$ cat config.mk
export PLATFORM = asap7
export DESIGN_NAME = mem_arbiter
export DESIGN_NICKNAME = d
export VERILOG_FILES = /design/src/rtl/mem_arbiter_pkg.sv /design/src/rtl/mem_arbiter_byte_assembler.sv /design/src/rtl/mem_arbiter.sv
export SDC_FILE = /design/constraint.sdc
export NUM_CORES = 1
export LEC_CHECK = 0
export BUFFER_PORTS_ARGS = -buffer_cell BUFx2_ASAP7_75t_R
export CAP_MARGIN = 20
export CORE_ASPECT_RATIO = 1.25
export CORE_MARGIN = 2
export CORE_UTILIZATION = 60
export CORNER = BC
export CTS_BUF_LIST = BUFx4_ASAP7_75t_R
export CTS_CLUSTER_SIZE = 30
export DETAILED_ROUTE_END_ITERATION = 10
export HOLD_SLACK_MARGIN = 8.0
export PLACE_DENSITY_LB_ADDON = 0.12
export SYNTH_ARGS = -nofsm -noshare
export SYNTH_HDL_FRONTEND = slang
export SYNTH_HIERARCHICAL = 1
export SYNTH_MINIMUM_KEEP_SIZE = 0
export SYNTH_SLANG_ARGS = --single-unit
$ cat constraint.sdc
# times in ps, capacitances in fF
create_clock -name clk -period 780 [get_ports clk]
set_input_delay 234 -clock clk [delete_from_list [all_inputs] [get_ports clk]]
set_output_delay 234 -clock clk [all_outputs]
set_load 2 [all_outputs]
$ cat src/rtl/mem_arbiter_pkg.sv
// rtl/mem_arbiter_pkg.sv - shared encodings and helpers for the byte-wide RAM arbiter
package mem_arbiter_pkg;

    localparam logic [1:0] SZ_B = 2'd0;
    localparam logic [1:0] SZ_H = 2'd1;
    localparam logic [1:0] SZ_W = 2'd2;

    localparam logic [31:0] ZeroWord    = 32'h0000_0000;
    localparam int          InstAddrBus = 32;

    typedef enum logic [1:0] {
        IDLE     = 2'd0,
        BUSY_IF  = 2'd1,
        BUSY_MEM = 2'd2
    } arb_state_e;

    // Size code 3 is illegal and is serviced as a full word.
    function automatic logic [2:0] size_to_beats(input logic [1:0] sz);
        case (sz)
            SZ_B:    return 3'd1;
            SZ_H:    return 3'd2;
            SZ_W:    return 3'd4;
            default: return 3'd4;
        endcase
    endfunction

endpackage

$ cat src/rtl/mem_arbiter_byte_assembler.sv
// rtl/mem_arbiter_byte_assembler.sv - beat counter, little-endian byte capture and done pulse
module byte_assembler
    import mem_arbiter_pkg::*;
(
    input  logic        clk,
    input  logic        rst,
    input  logic        i_start,
    input  logic        i_busy,
    input  logic        i_abort,
    input  logic        i_read,
    input  logic [2:0]  i_len,
    input  logic [7:0]  i_ram_dout,
    output logic [2:0]  o_beat,
    output logic        o_last,
    output logic        o_done,
    output logic [31:0] o_word
);

    logic [2:0]  r_beat;
    logic [31:0] r_cap;
    logic        r_done;
    logic [31:0] w_word;

    // Reads finish one beat later than writes because RAM data lags its address by a cycle.
    always_comb begin
        o_last = i_busy && (i_read ? (r_beat == i_len) : (r_beat == i_len - 3'd1));
    end

    // Byte for beat r_beat-1 is on ram_dout now; merge it so the final edge sees the whole word.
    always_comb begin
        w_word = r_cap;
        for (int k = 0; k < 4; k++) begin
            if (r_beat == 3'(k + 1)) begin
                w_word[8*k +: 8] = i_ram_dout;
            end
        end
    end

    always_ff @(posedge clk) begin
        if (rst) begin
            r_beat <= 3'd0;
            r_cap  <= ZeroWord;
            r_done <= 1'b0;
        end else begin
            r_done <= o_last && !i_abort;
            if (i_start) begin
                r_beat <= 3'd0;
                r_cap  <= ZeroWord;
            end else if (i_busy) begin
                r_beat <= r_beat + 3'd1;
                if (i_read && r_beat != 3'd0) begin
                    r_cap <= w_word;
                end
            end
        end
    end

    assign o_beat = r_beat;
    assign o_done = r_done;
    assign o_word = w_word;

endmodule

$ cat src/rtl/mem_arbiter.sv
// rtl/mem_arbiter.sv - shares one byte-wide RAM port between instruction fetch and the MEM stage
module mem_arbiter
    import mem_arbiter_pkg::*;
#(
    parameter int ADDR_W = InstAddrBus
) (
    input  logic              clk,
    input  logic              rst,
    input  logic              if_req,
    input  logic [ADDR_W-1:0] if_addr,
    input  logic              if_flush,
    output logic              if_done,
    output logic [31:0]       if_inst,
    input  logic              mem_req,
    input  logic              mem_we,
    input  logic [1:0]        mem_size,
    input  logic [ADDR_W-1:0] mem_addr,
    input  logic [31:0]       mem_wdata,
    output logic              mem_done,
    output logic [31:0]       mem_rdata,
    output logic [ADDR_W-1:0] ram_a,
    output logic              ram_wr,
    output logic [7:0]        ram_din,
    input  logic [7:0]        ram_dout
);

    arb_state_e        r_state;
    arb_state_e        w_state_nxt;
    logic [ADDR_W-1:0] r_addr;
    logic              r_we;
    logic [31:0]       r_wdata;
    logic [2:0]        r_len;
    logic              r_is_if;

    logic              w_grant_mem;
    logic              w_grant_if;
    logic              w_busy;
    logic              w_abort;
    logic              w_last;
    logic              w_done;
    logic [2:0]        w_beat;
    logic [1:0]        w_lane;
    logic [7:0]        w_din_nxt;
    logic [31:0]       w_word;

    always_ff @(posedge clk) begin
        if (rst) begin
            r_state <= IDLE;
        end else begin
            r_state <= w_state_nxt;
        end
    end

    always_comb begin
        w_state_nxt = r_state;
        case (r_state)
            IDLE: begin
                if (w_grant_mem) begin
                    w_state_nxt = BUSY_MEM;
                end else if (w_grant_if) begin
                    w_state_nxt = BUSY_IF;
                end
            end
            BUSY_IF: begin
                if (if_flush || w_last) begin
                    w_state_nxt = IDLE;
                end
            end
            BUSY_MEM: begin
                if (w_last) begin
                    w_state_nxt = IDLE;
                end
            end
            default: w_state_nxt = IDLE;
        endcase
    end

    // A requester whose done is high is still dropping its req, so it must not be re-granted.
    always_comb begin
        w_busy      = (r_state != IDLE);
        w_abort     = (r_state == BUSY_IF) && if_flush;
        w_grant_mem = (r_state == IDLE) && mem_req && !mem_done;
        w_grant_if  = (r_state == IDLE) && !w_grant_mem && if_req && !if_done && !if_flush;
    end

    byte_assembler u_asm (
        .clk        (clk),
        .rst        (rst),
        .i_start    (w_grant_mem || w_grant_if),
        .i_busy     (w_busy),
        .i_abort    (w_abort),
        .i_read     (!r_we),
        .i_len      (r_len),
        .i_ram_dout (ram_dout),
        .o_beat     (w_beat),
        .o_last     (w_last),
        .o_done     (w_done),
        .o_word     (w_word)
    );

    assign w_lane = 2'(w_beat + 3'd1);

    always_comb begin
        case (w_lane)
            2'd1:    w_din_nxt = r_wdata[15:8];
            2'd2:    w_din_nxt = r_wdata[23:16];
            2'd3:    w_din_nxt = r_wdata[31:24];
            default: w_din_nxt = r_wdata[7:0];
        endcase
    end

    // RAM port is registered: the grant edge presents beat 0, each busy edge presents the next beat.
    always_ff @(posedge clk) begin
        if (rst) begin
            r_addr    <= '0;
            r_we      <= 1'b0;
            r_wdata   <= ZeroWord;
            r_len     <= 3'd0;
            r_is_if   <= 1'b0;
            ram_a     <= '0;
            ram_wr    <= 1'b0;
            ram_din   <= 8'h00;
            if_inst   <= ZeroWord;
            mem_rdata <= ZeroWord;
        end else begin
            if (w_grant_mem || w_grant_if) begin
                r_addr  <= w_grant_mem ? mem_addr : if_addr;
                r_we    <= w_grant_mem && mem_we;
                r_wdata <= mem_wdata;
                r_len   <= w_grant_mem ? size_to_beats(mem_size) : 3'd4;
                r_is_if <= w_grant_if;
                ram_a   <= w_grant_mem ? mem_addr : if_addr;
                ram_wr  <= w_grant_mem && mem_we;
                ram_din <= mem_wdata[7:0];
            end else if (w_busy && !w_abort && (w_beat + 3'd1 < r_len)) begin
                ram_a   <= r_addr + ADDR_W'(w_beat) + ADDR_W'(1);
                ram_wr  <= r_we;
                ram_din <= w_din_nxt;
            end else begin
                ram_wr  <= 1'b0;
            end

            if (w_last && !r_we && !w_abort) begin
                if (r_state == BUSY_IF) begin
                    if_inst <= w_word;
                end else begin
                    mem_rdata <= w_word;
                end
            end
        end
    end

    assign if_done  = w_done && r_is_if;
    assign mem_done = w_done && !r_is_if;

endmodule

==> results of run 1 <==
sequential cells by signal, indices dropped and copies added (netlist names):
register	cells
if_inst	32
ram_din	8
ram_a	32
r_len	3
u_asm/o_beat	3
r_state	2
u_asm/o_done	1
r_wdata	32
mem_rdata	32
ram_wr	1
r_we	1
u_asm/r_cap	32
r_is_if	1
r_addr	32
area by class of cell:
class,count,area [um^2]
repair buffers,226,17.12
inverters,160,7.203
flip-flops and latches,212,61.82
clock buffers,49,5.001
multi-input cells,774,80.83
clock inverters,8,0.4957
fillers,1411,80.61
well taps,132,3.849
power groups by stage:
stage / logic (uW) / clock network, uW / registers (uW)
final: 298 / 301 / 513
after global routing: 312 / 316 / 515
after floorplan: 244 / 0 / 519
after global placement: 295 / 0 / 525
after detailed placement: 296 / 0 / 525
after CTS: 298 / 302 / 513
layer usage:
metal | vias to the layer above | GRT usage [%]
M7 | - | 0
M6 | 0 | 0
M5 | 2 | 3.324
M4 | 165 | 4.172
M3 | 639 | 20.93
M2 | 5940 | 19.94
M1 | 4504 | -
critical path: cells and delay by family:
family,cells,cell delay [ps]
buffers and inverters,3,91
and+or+nand+nor,1,62
AOI/OAI and AO/OA,4,155
Yosys cell counts, types with 4 or more instances:
master	instances
AND3x1	12
XOR2x2	10
BUFx6f	5
DFFHQNx1	212
AO221x1	4
OR2x2	19
NOR2x1	73
OR5x1	6
AND2x2	45
AOI211x1	32
AOI21x1	15
NAND2x1	139
INVx1	157
AO21x1	68
XNOR2x2	19
OA21x2	37
OA211x2	139
BUFx3	7
BUFx2	74
OR4x1	15
OAI21x1	45
OR3x1	71
cells by family after synthesis:
| group | share of synthesized area, % |
|---|---|
| flops | 39.36 |
| simple gates | 22.37 |
| compound gates | 25.79 |
| xor+xnor | 3.073 |
| buf+inv | 9.190 |
| fa+ha+maj | 0.2135 |
metrics by stage:
step | setup slack, ps | instance area [um^2]
4_1_cts | 275.3 | 176.3
3_3_place_gp | 208.0 | 170.2
3_5_place_dp | 211.7 | 170.8
6_report | 252.8 | 176.3
2_1_floorplan | 338.4 | 157.1
5_1_grt | 246.8 | 176.3
worst max path at each step:
stage,start,endpoint,slack (ps),cells after the start
floorplan,if_flush,u_asm/r_cap[24],338,10
global placement,if_flush,ram_a[0],208,8
detailed placement,if_flush,ram_a[0],212,8
CTS,if_flush,ram_a[24],275,8
global route,if_flush,ram_a[24],247,8
finish,if_flush,ram_a[26],253,8
layout by cell type (no fill, tap or decap), types with 37 or more instances in the layout:
cell	n
BUFx2	218
BUFx4	49
AND2x2	45
AO21x1	67
DFFHQNx1	212
INVx1	155
OA211x2	139
OAI21x1	45
OA21x2	37
NAND2x1	139
OR3x1	70
NOR2x1	73
==> impl_results.md, run 1 <==
* CTS HTree Levels at 2
* Sw Ratio at 30.03%
* Hold Path Sink: ram_a[15]
* Post-CTS Hold Buffers at 0
* Pwr Density at roughly 6300 nW/um^2
* Post-cts sizing count at 0
* Switching power at 333.8 uW
* Hold Path Origin: ram_a[15]
* Crit Path Class: input pin to flop
* Die height at 22.09 um
* M3 Wirelength at about 1700 um
* Largest net degree at the start of global routing at 92
* Final hold vios at 0
* DP HPWL at 2550 um
* WL per Instance at 2.233 um
* Ant diodes at 0
* Clk root buf: BUFx4
* Synthesis Warnings at 33
* R2R depth at 8
* Core area at 256.9 um^2
* Reg power frac at a little under half
* Comb pwr share at 26.8%
* Clock Skew at roughly 4.6 ps
* Die area at 408.0 um^2
* FP Rows at 66
* Worst setup SP type: input pin
* Int Power at about 780 uW
* Worst Path Arrival at 579 ps
* M4 Wirelength at ~360 um
* Number of global-route vias before repair at between 10,000 and 15,000
* Min cycle time layout at between 500 and 600 ps
* Worst Setup End Kind: flop
* Required @ worst endpoint at 831 ps
* 1st-iter DRT viols at 274
* Sequential share of the synthesized area at between 30 and 40%
* Clk Latency, worst-skew pair at 68 ps
* Antenna-violating nets left at 0
* F_max at around 1900 MHz
* Final setup fails at 0
* CTS tree: done
* IO buf count at ~220
* Gpl congestion at around 0.57
* Hold Path Stages at 1
* First-pass GRT wire length at ~5400 um
* Max incr delay on CP at 71 ps
* Vias at 11,250
* Crit-path max FO at 39
* Max_cap viols at 0
* Share of the synthesized area in the top cell type at 39.36%
* Area delta synth->final at 12.26%
* Layout cell share with drive strength beyond 1 at 40.03%
* Area leader, netlist: DFFHQNx1
* Reg2reg start: u_asm/o_beat[1]
* M2 wire length at 1232 um
* Final nets at roughly 1,500
* Main synth FF type: DFFHQNx1
* Vias per cell at between 7 and 8
* Ys async rst share at 0%
* Leakage at 0.1094 uW
* Post-synthesis register bit count at 212
* Post-Synthesis Cell Area at 157.1 um^2
* Die Wd at 18.47 um
* Slew margin rel. at about a quarter
* Synth unique cells at 41
* Setup Buffers After CTS at 0
* Placed insts at 1,504
* Num CTS Buffers at 37
* Clk pwr share at a little over a quarter
* Setup TNS at 0 ps
* Critical path cell sequence: BUFx2, INVx1, OA211x2, OAI21x1, INVx2, OR2x2, OA211x2, AOI211x1
* CTS max path bufs at 3
* WHS at 40.80 ps
* Worst min path class: flop to flop
* Clock sinks at ~210
* Crit share post-route at 67.59%
* Reg-to-Reg End: ram_a[26]
* Slew Limit Fails at 0
* Iteration count of the initial detailed-routing pass at 4
* Post-route insts no fill at 1,561
* Tot Pwr at 1112 uW
* Syn Area/Cell at 0.1273 um^2
* Outcome: completed
* Net Count, Synth at 1,347
* Starting Density at 61.13%
* VDD IR-drop max at around 0.0017 V
* DRC at 0
* RSZ-0062 raised after global routing: no
* Crit path max-delay cell type: INVx2
* Num ports at roughly 220
* Util after Layout at 68.62%
* GR Util All Layers at 9.956%
* Worst slew pin tran at 244.8 ps
* Largest cells by area after synthesis: DFFHQNx1 (39%), OA211x2 (10%), NAND2x1 (7.7%), INVx1 (4.4%), NOR2x1 (4.1%)
* GR Overflow Total at 0
* Synth Instances at 1,234
* CP dominant cell by count: OA211x2
* Final wirelength at ~3500 um
* Internal reg-to-reg setup slack at 343 ps
* Clk slew on worst S/H paths at 13 ps
Power figures use the tool's default switching activity.
==> inputs of run 2 (changes only) <==
CORE_UTILIZATION = 53   (was 60)
clock period = 440 ps   (was 780 ps; I/O delays follow)
==> run 2 against run 1 <==
  * Total power is 80% higher
  * Register-to-register slack worse by 240 ps
  * Worst hold slack worse by 0.061 ps
  * Sequential power is 77% higher
  * Clock power is 87% higher
  * Critical path type is now flop to flop
  * Largest cell class unchanged
==> impl_results.md, run 2 (synthesized netlist as in run 1, its figures left out) <==
* Vias at 11,343
* Post-cts sizing count at 0
* F_max at ~3000 MHz
* Final wirelength at approximately 3600 um
* RSZ-0062 raised after global routing: no
* Crit Path Class: flop to flop
* Pwr Density at 11,260 nW/um^2
* CP dominant cell by count: OR5x1
* Commonest non-fill, non-tap cell in the layout: BUFx2
* Hold Path Sink: ram_a[13]
* Reg-to-Reg End: ram_a[30]
* Antenna-violating nets left at 0
* Placed insts at 1,520
* Outcome: completed
* WL per Instance at 2.286 um
* Max incr delay on CP at about 70 ps
* Num ports at 219
* Crit share post-route at ~76%
* Area delta synth->final at 13.04%
* Tot Pwr at 1999 uW
* GR Overflow Total at 0
* Worst Setup End Kind: flop
* Crit-path max FO at 34
* Clk Latency, worst-skew pair at 69 ps
* Hold Path Stages at 1
* Clock sinks at 212
* Critical path cell sequence: INVx8, INVx3, NAND2x1, FAx1, MAJx2, OR5x1, OR5x1, XNOR2x1, OA211x2, AOI211x1
* Required @ worst endpoint at 494 ps
* Worst Path Arrival at 389 ps
* Die Wd at 19.40 um
* Clk root buf: BUFx4
* Leakage at 0.1106 uW
* WHS at ~41 ps
* Setup Buffers After CTS at 0
* Crit path max-delay cell type: DFFHQNx1
* FP Rows at 70
* CP bufs+invs at 2
* Worst slew pin tran at 132.8 ps
* Max_cap viols at 0
* Delay-heaviest family, CP: simple AND/OR/NAND/NOR gates
* Clk slew on worst S/H paths at 14 ps
* GR Util All Layers at a little under a tenth
* Die height at 23.25 um
* Final nets at 1,532
* Min cycle time layout at 334.3 ps
* Die area at 450.9 um^2
* CTS max path bufs at 3
* Num CTS Buffers at 37
* Gpl congestion at between 0.5 and 0.6
* Slew margin rel. at about 58%
* Core area at 289.9 um^2
* DP HPWL at 2614 um
* Worst min path class: flop to flop
* First-pass GRT wire length at between 5000 and 6000 um
* Starting Density at 54.19%
* Clock Skew at 5.102 ps
* Largest net degree at the start of global routing at 110
* Slew Limit Fails at 0
* Setup TNS at 0 ps
* Final setup fails at 0
* Internal reg-to-reg setup slack at 106 ps
* Vias per cell at just over 7
* Ant diodes at 0
* CTS HTree Levels at 2
* Post-CTS Hold Buffers at 0
* DRC at 0
* VDD IR-drop max at just over 0.003 V
* CTS tree: done
* R2R depth at 10
* # fillers at around 1,600
* Reg2reg start: u_asm/o_beat[0]
* Layout cell share with drive strength beyond 1 at 40.53%
* 1st-iter DRT viols at roughly 290
* IO buf count at 218
* Most frequent cells in the layout: BUFx2 (218), DFFHQNx1 (212), INVx1 (155)
* Hold Path Origin: ram_a[13]
* Iteration count of the initial detailed-routing pass at 4
* Post-route insts no fill at 1,581
* Number of global-route vias before repair at ~10,000
* Worst setup SP type: flop
* Final hold vios at 0
[run 2: worst max-delay path by stage]
stage,startpoint,to,cells after the start
floorplan,if_flush,u_asm/r_cap[24],10
global placement,if_flush,ram_din[2],10
detailed placement,if_flush,ram_din[2],10
CTS,u_asm/o_beat[0],ram_a[30],10
global route,u_asm/o_beat[0],ram_a[30],10
finish,u_asm/o_beat[0],ram_a[30],10
[run 2: report_power, final]
group          leakage, uW  internal (uW)  switching, uW  total, uW
Combinational       0.0717            258            270        528
Sequential          0.0345            847           61.7        909
Clock              0.00438            299            264        563
Total                0.111           1400            596       2000
[run 2: layout make-up]
type / count / area, um^2 / share of cell area, %
flip-flops and latches: 212 / 61.82 / 34.82
multi-input cells: 774 / 80.83 / 45.53
inverters: 160 / 7.203 / 4.057
clock inverters: 6 / 0.3499 / 0.1971
clock buffers: 55 / 5.613 / 3.162
repair buffers: 234 / 17.64 / 9.937
well taps: 140 / 4.082 / 2.299
[run 2: worst register-to-register path, stage delays in order, from the launching register on]
cell and delay (ps):
DFFHQNx1 69, INVx8 29, INVx3 27, NAND2x1 16, FAx1 23, MAJx2 30, OR5x1 37, OR5x1 38
XNOR2x1 17, OA211x2 23, AOI211x1 11
[run 2: stage by stage]
stage | utilization (%) | area, um^2 | setup slack, ps
2_1_floorplan | - | 157.1 | 100.4
3_3_place_gp | 59.20 | 171.6 | 84.35
3_5_place_dp | 59.20 | 171.6 | 81.25
4_1_cts | 61.25 | 177.5 | 103.3
5_1_grt | 61.25 | 177.5 | 93.05
6_report | 61.25 | 177.5 | 105.7
[run 2: metal layers]
layer  global-route usage [%]  vias to the layer above  wire length, um
M6                          0                        0                0
M4                      3.970                      155              372
M7                          0                        -                0
M2                      19.44                     5991             1346
M3                      19.38                      672             1743
M5                      2.459                        0              151
M1                          -                     4525                -
==> inputs of run 3 (changes only) <==
CORE_UTILIZATION = 58   (was 53)
clock period = 320 ps   (was 440 ps; I/O delays follow)
==> run 3 against run 2 <==
  * Combinational power grew 39%
  * Clock power is 30% higher
  * Fmax up 16%
==> impl_results.md, run 3 (synthesized netlist as in run 1, its figures left out) <==
* Num ports at 219
* Clk Latency, worst-skew pair at roughly 68 ps
* M4 Wirelength at 373 um
* Clk root buf: BUFx4
* Area delta synth->final at 13.59%
* Hold Path Origin: ram_a[26]
* Number of global-route vias before repair at about 11,000
* Layout cell share with drive strength beyond 1 at 41.06%
* M3 Wirelength at 1799 um
* Setup Buffers After CTS at 0
* 1st-iter DRT viols at 253
* Slew margin rel. at a little over 50%
* Setup TNS at 0 ps
* Crit-path max FO at 10
* Clock sinks at 212
* RSZ-0062 raised after global routing: no
* First-pass GRT wire length at 5480 um
* FP Rows at 67
* Die height at ~22 um
* Critical path cell sequence: INVx8, INVx3, NAND2x1, FAx1, MAJx2, OR5x1, OR5x1, XNOR2x1, OA211x2, AOI211x1
* Sw Ratio at 30.25%
* # fillers at 1,485
* WL per Instance at 2.239 um
* Final hold vios at 0
* Final wirelength at 3556 um
* Placed insts at 1,530
* Max incr delay on CP at 53 ps
* Clk pwr share at 27.0%
* VDD IR-drop max at 0.004134 V
* Outcome: completed
* Core area at 264.7 um^2
* Die Wd at 18.72 um
* WHS at between 40 and 50 ps
* Leakage at between 0.1 and 0.15 uW
* Worst slew pin tran at 157.5 ps
* Clock Skew at 4.121 ps
* Vias at 11,431
* Worst Setup End Kind: flop
* CTS max path bufs at 3
* Most frequent cells in the layout: BUFx2 (218), DFFHQNx1 (212), INVx1 (155)
* F_max at about 3500 MHz
* Required @ worst endpoint at 373 ps
* Worst min path class: flop to flop
* Iteration count of the initial detailed-routing pass at 5
* CP bufs+invs at 2
* Pwr Density at 15,230 nW/um^2
* Antenna-violating nets left at 0
* Post-CTS Hold Buffers at 0
* Final nets at approximately 1,500
* IO buf count at 218
* Crit share post-route at 89.72%
* Switching power at 821.7 uW
* Largest net degree at the start of global routing at between 60 and 70
* Gpl congestion at 0.5802
* Max_cap viols at 0
* GR Util All Layers at 9.919%
* Min cycle time layout at 287.1 ps
* Commonest non-fill, non-tap cell in the layout: BUFx2
* Slew Limit Fails at 0
* CTS HTree Levels at 2
* Final setup fails at 0
* DP HPWL at 2674 um
* Post-cts sizing count at 0
* CP dominant cell by count: OR5x1
* Starting Density at 59.33%
* Post-route insts no fill at 1,588
* Reg2reg start: u_asm/o_beat[0]
* Ant diodes at 0
* M2 wire length at 1232 um
* CTS tree: done
* Int Power at 1895 uW
* Worst setup SP type: flop
* GR Overflow Total at 0
* Internal reg-to-reg setup slack at 33 ps
* Crit Path Class: flop to flop
* Crit path max-delay cell type: DFFHQNx1
* DRC at 0
* Num CTS Buffers at 36
* Clk slew on worst S/H paths at 14 ps
* Comb pwr share at between 20% and 30%
* Reg power frac at 46.0%
* Vias per cell at ~7.2
* Delay-heaviest family, CP: simple AND/OR/NAND/NOR gates
* Critical path startpoint: u_asm/o_beat[0]
* Die area at ~420 um^2
* Worst Path Arrival at 340 ps
## run 3: changes by cell type in the layout (fill, tap and decap cells not counted)
cell,previous run,this run
BUFx3,10,25
BUFx4,55,49
INVx2,8,10
BUFx6f,6,7
INVx3,1,2
## run 3: per-layer routing
metal	part of all wire, %	global-route usage [%]	vias to the layer above
M1	-	-	4552
M6	0	0	0
M3	51	21.26	658
M7	0	0	-
M5	4.2	2.773	0
M4	10	3.943	155
M2	35	20.05	6066
## run 3: path summary, 6_finish.rpt
| path | end | depth (start not counted) |
|---|---|---|
| worst min register to register | ram_a[26] | 1 |
| worst min-delay path | ram_a[26] | 1 |
| worst max register to register | ram_a[30] | 10 |
| worst max-delay path | ram_a[30] | 10 |
## run 3: metrics by stage
step,utilization (%),setup slack (ps),cell area [um^2],total power (uW)
after floorplan,-,16.39,157.1,1861
after global placement,65.30,20.79,172.9,2011
after detailed placement,65.30,19.17,172.9,2014
after CTS,67.39,33.84,178.4,2724
after global routing,67.39,22.58,178.4,2796
final,67.39,32.89,178.4,2717
## run 3: final cells by class
cell class | instances | area [um^2] | share of cell area (%)
Clock inverter | 9 | 0.5395 | 0.3024
Timing Repair Buffer | 250 | 19.10 | 10.71
Tap cell | 134 | 3.907 | 2.190
Inverter | 160 | 7.203 | 4.037
Multi-Input combinational cell | 774 | 80.83 | 45.31
Clock buffer | 49 | 5.001 | 2.803
Sequential cell | 212 | 61.82 | 34.65
## run 3: power by group through the flow
| stage | clock, uW | combinational [uW] | sequential [uW] |
|---|---|---|---|
| 4_1_cts | 739 | 737 | 1250 |
| 3_3_place_gp | 0 | 731 | 1280 |
| 5_1_grt | 773 | 769 | 1250 |
| 3_5_place_dp | 0 | 733 | 1280 |
| 2_1_floorplan | 0 | 595 | 1270 |
| 6_report | 734 | 734 | 1250 |
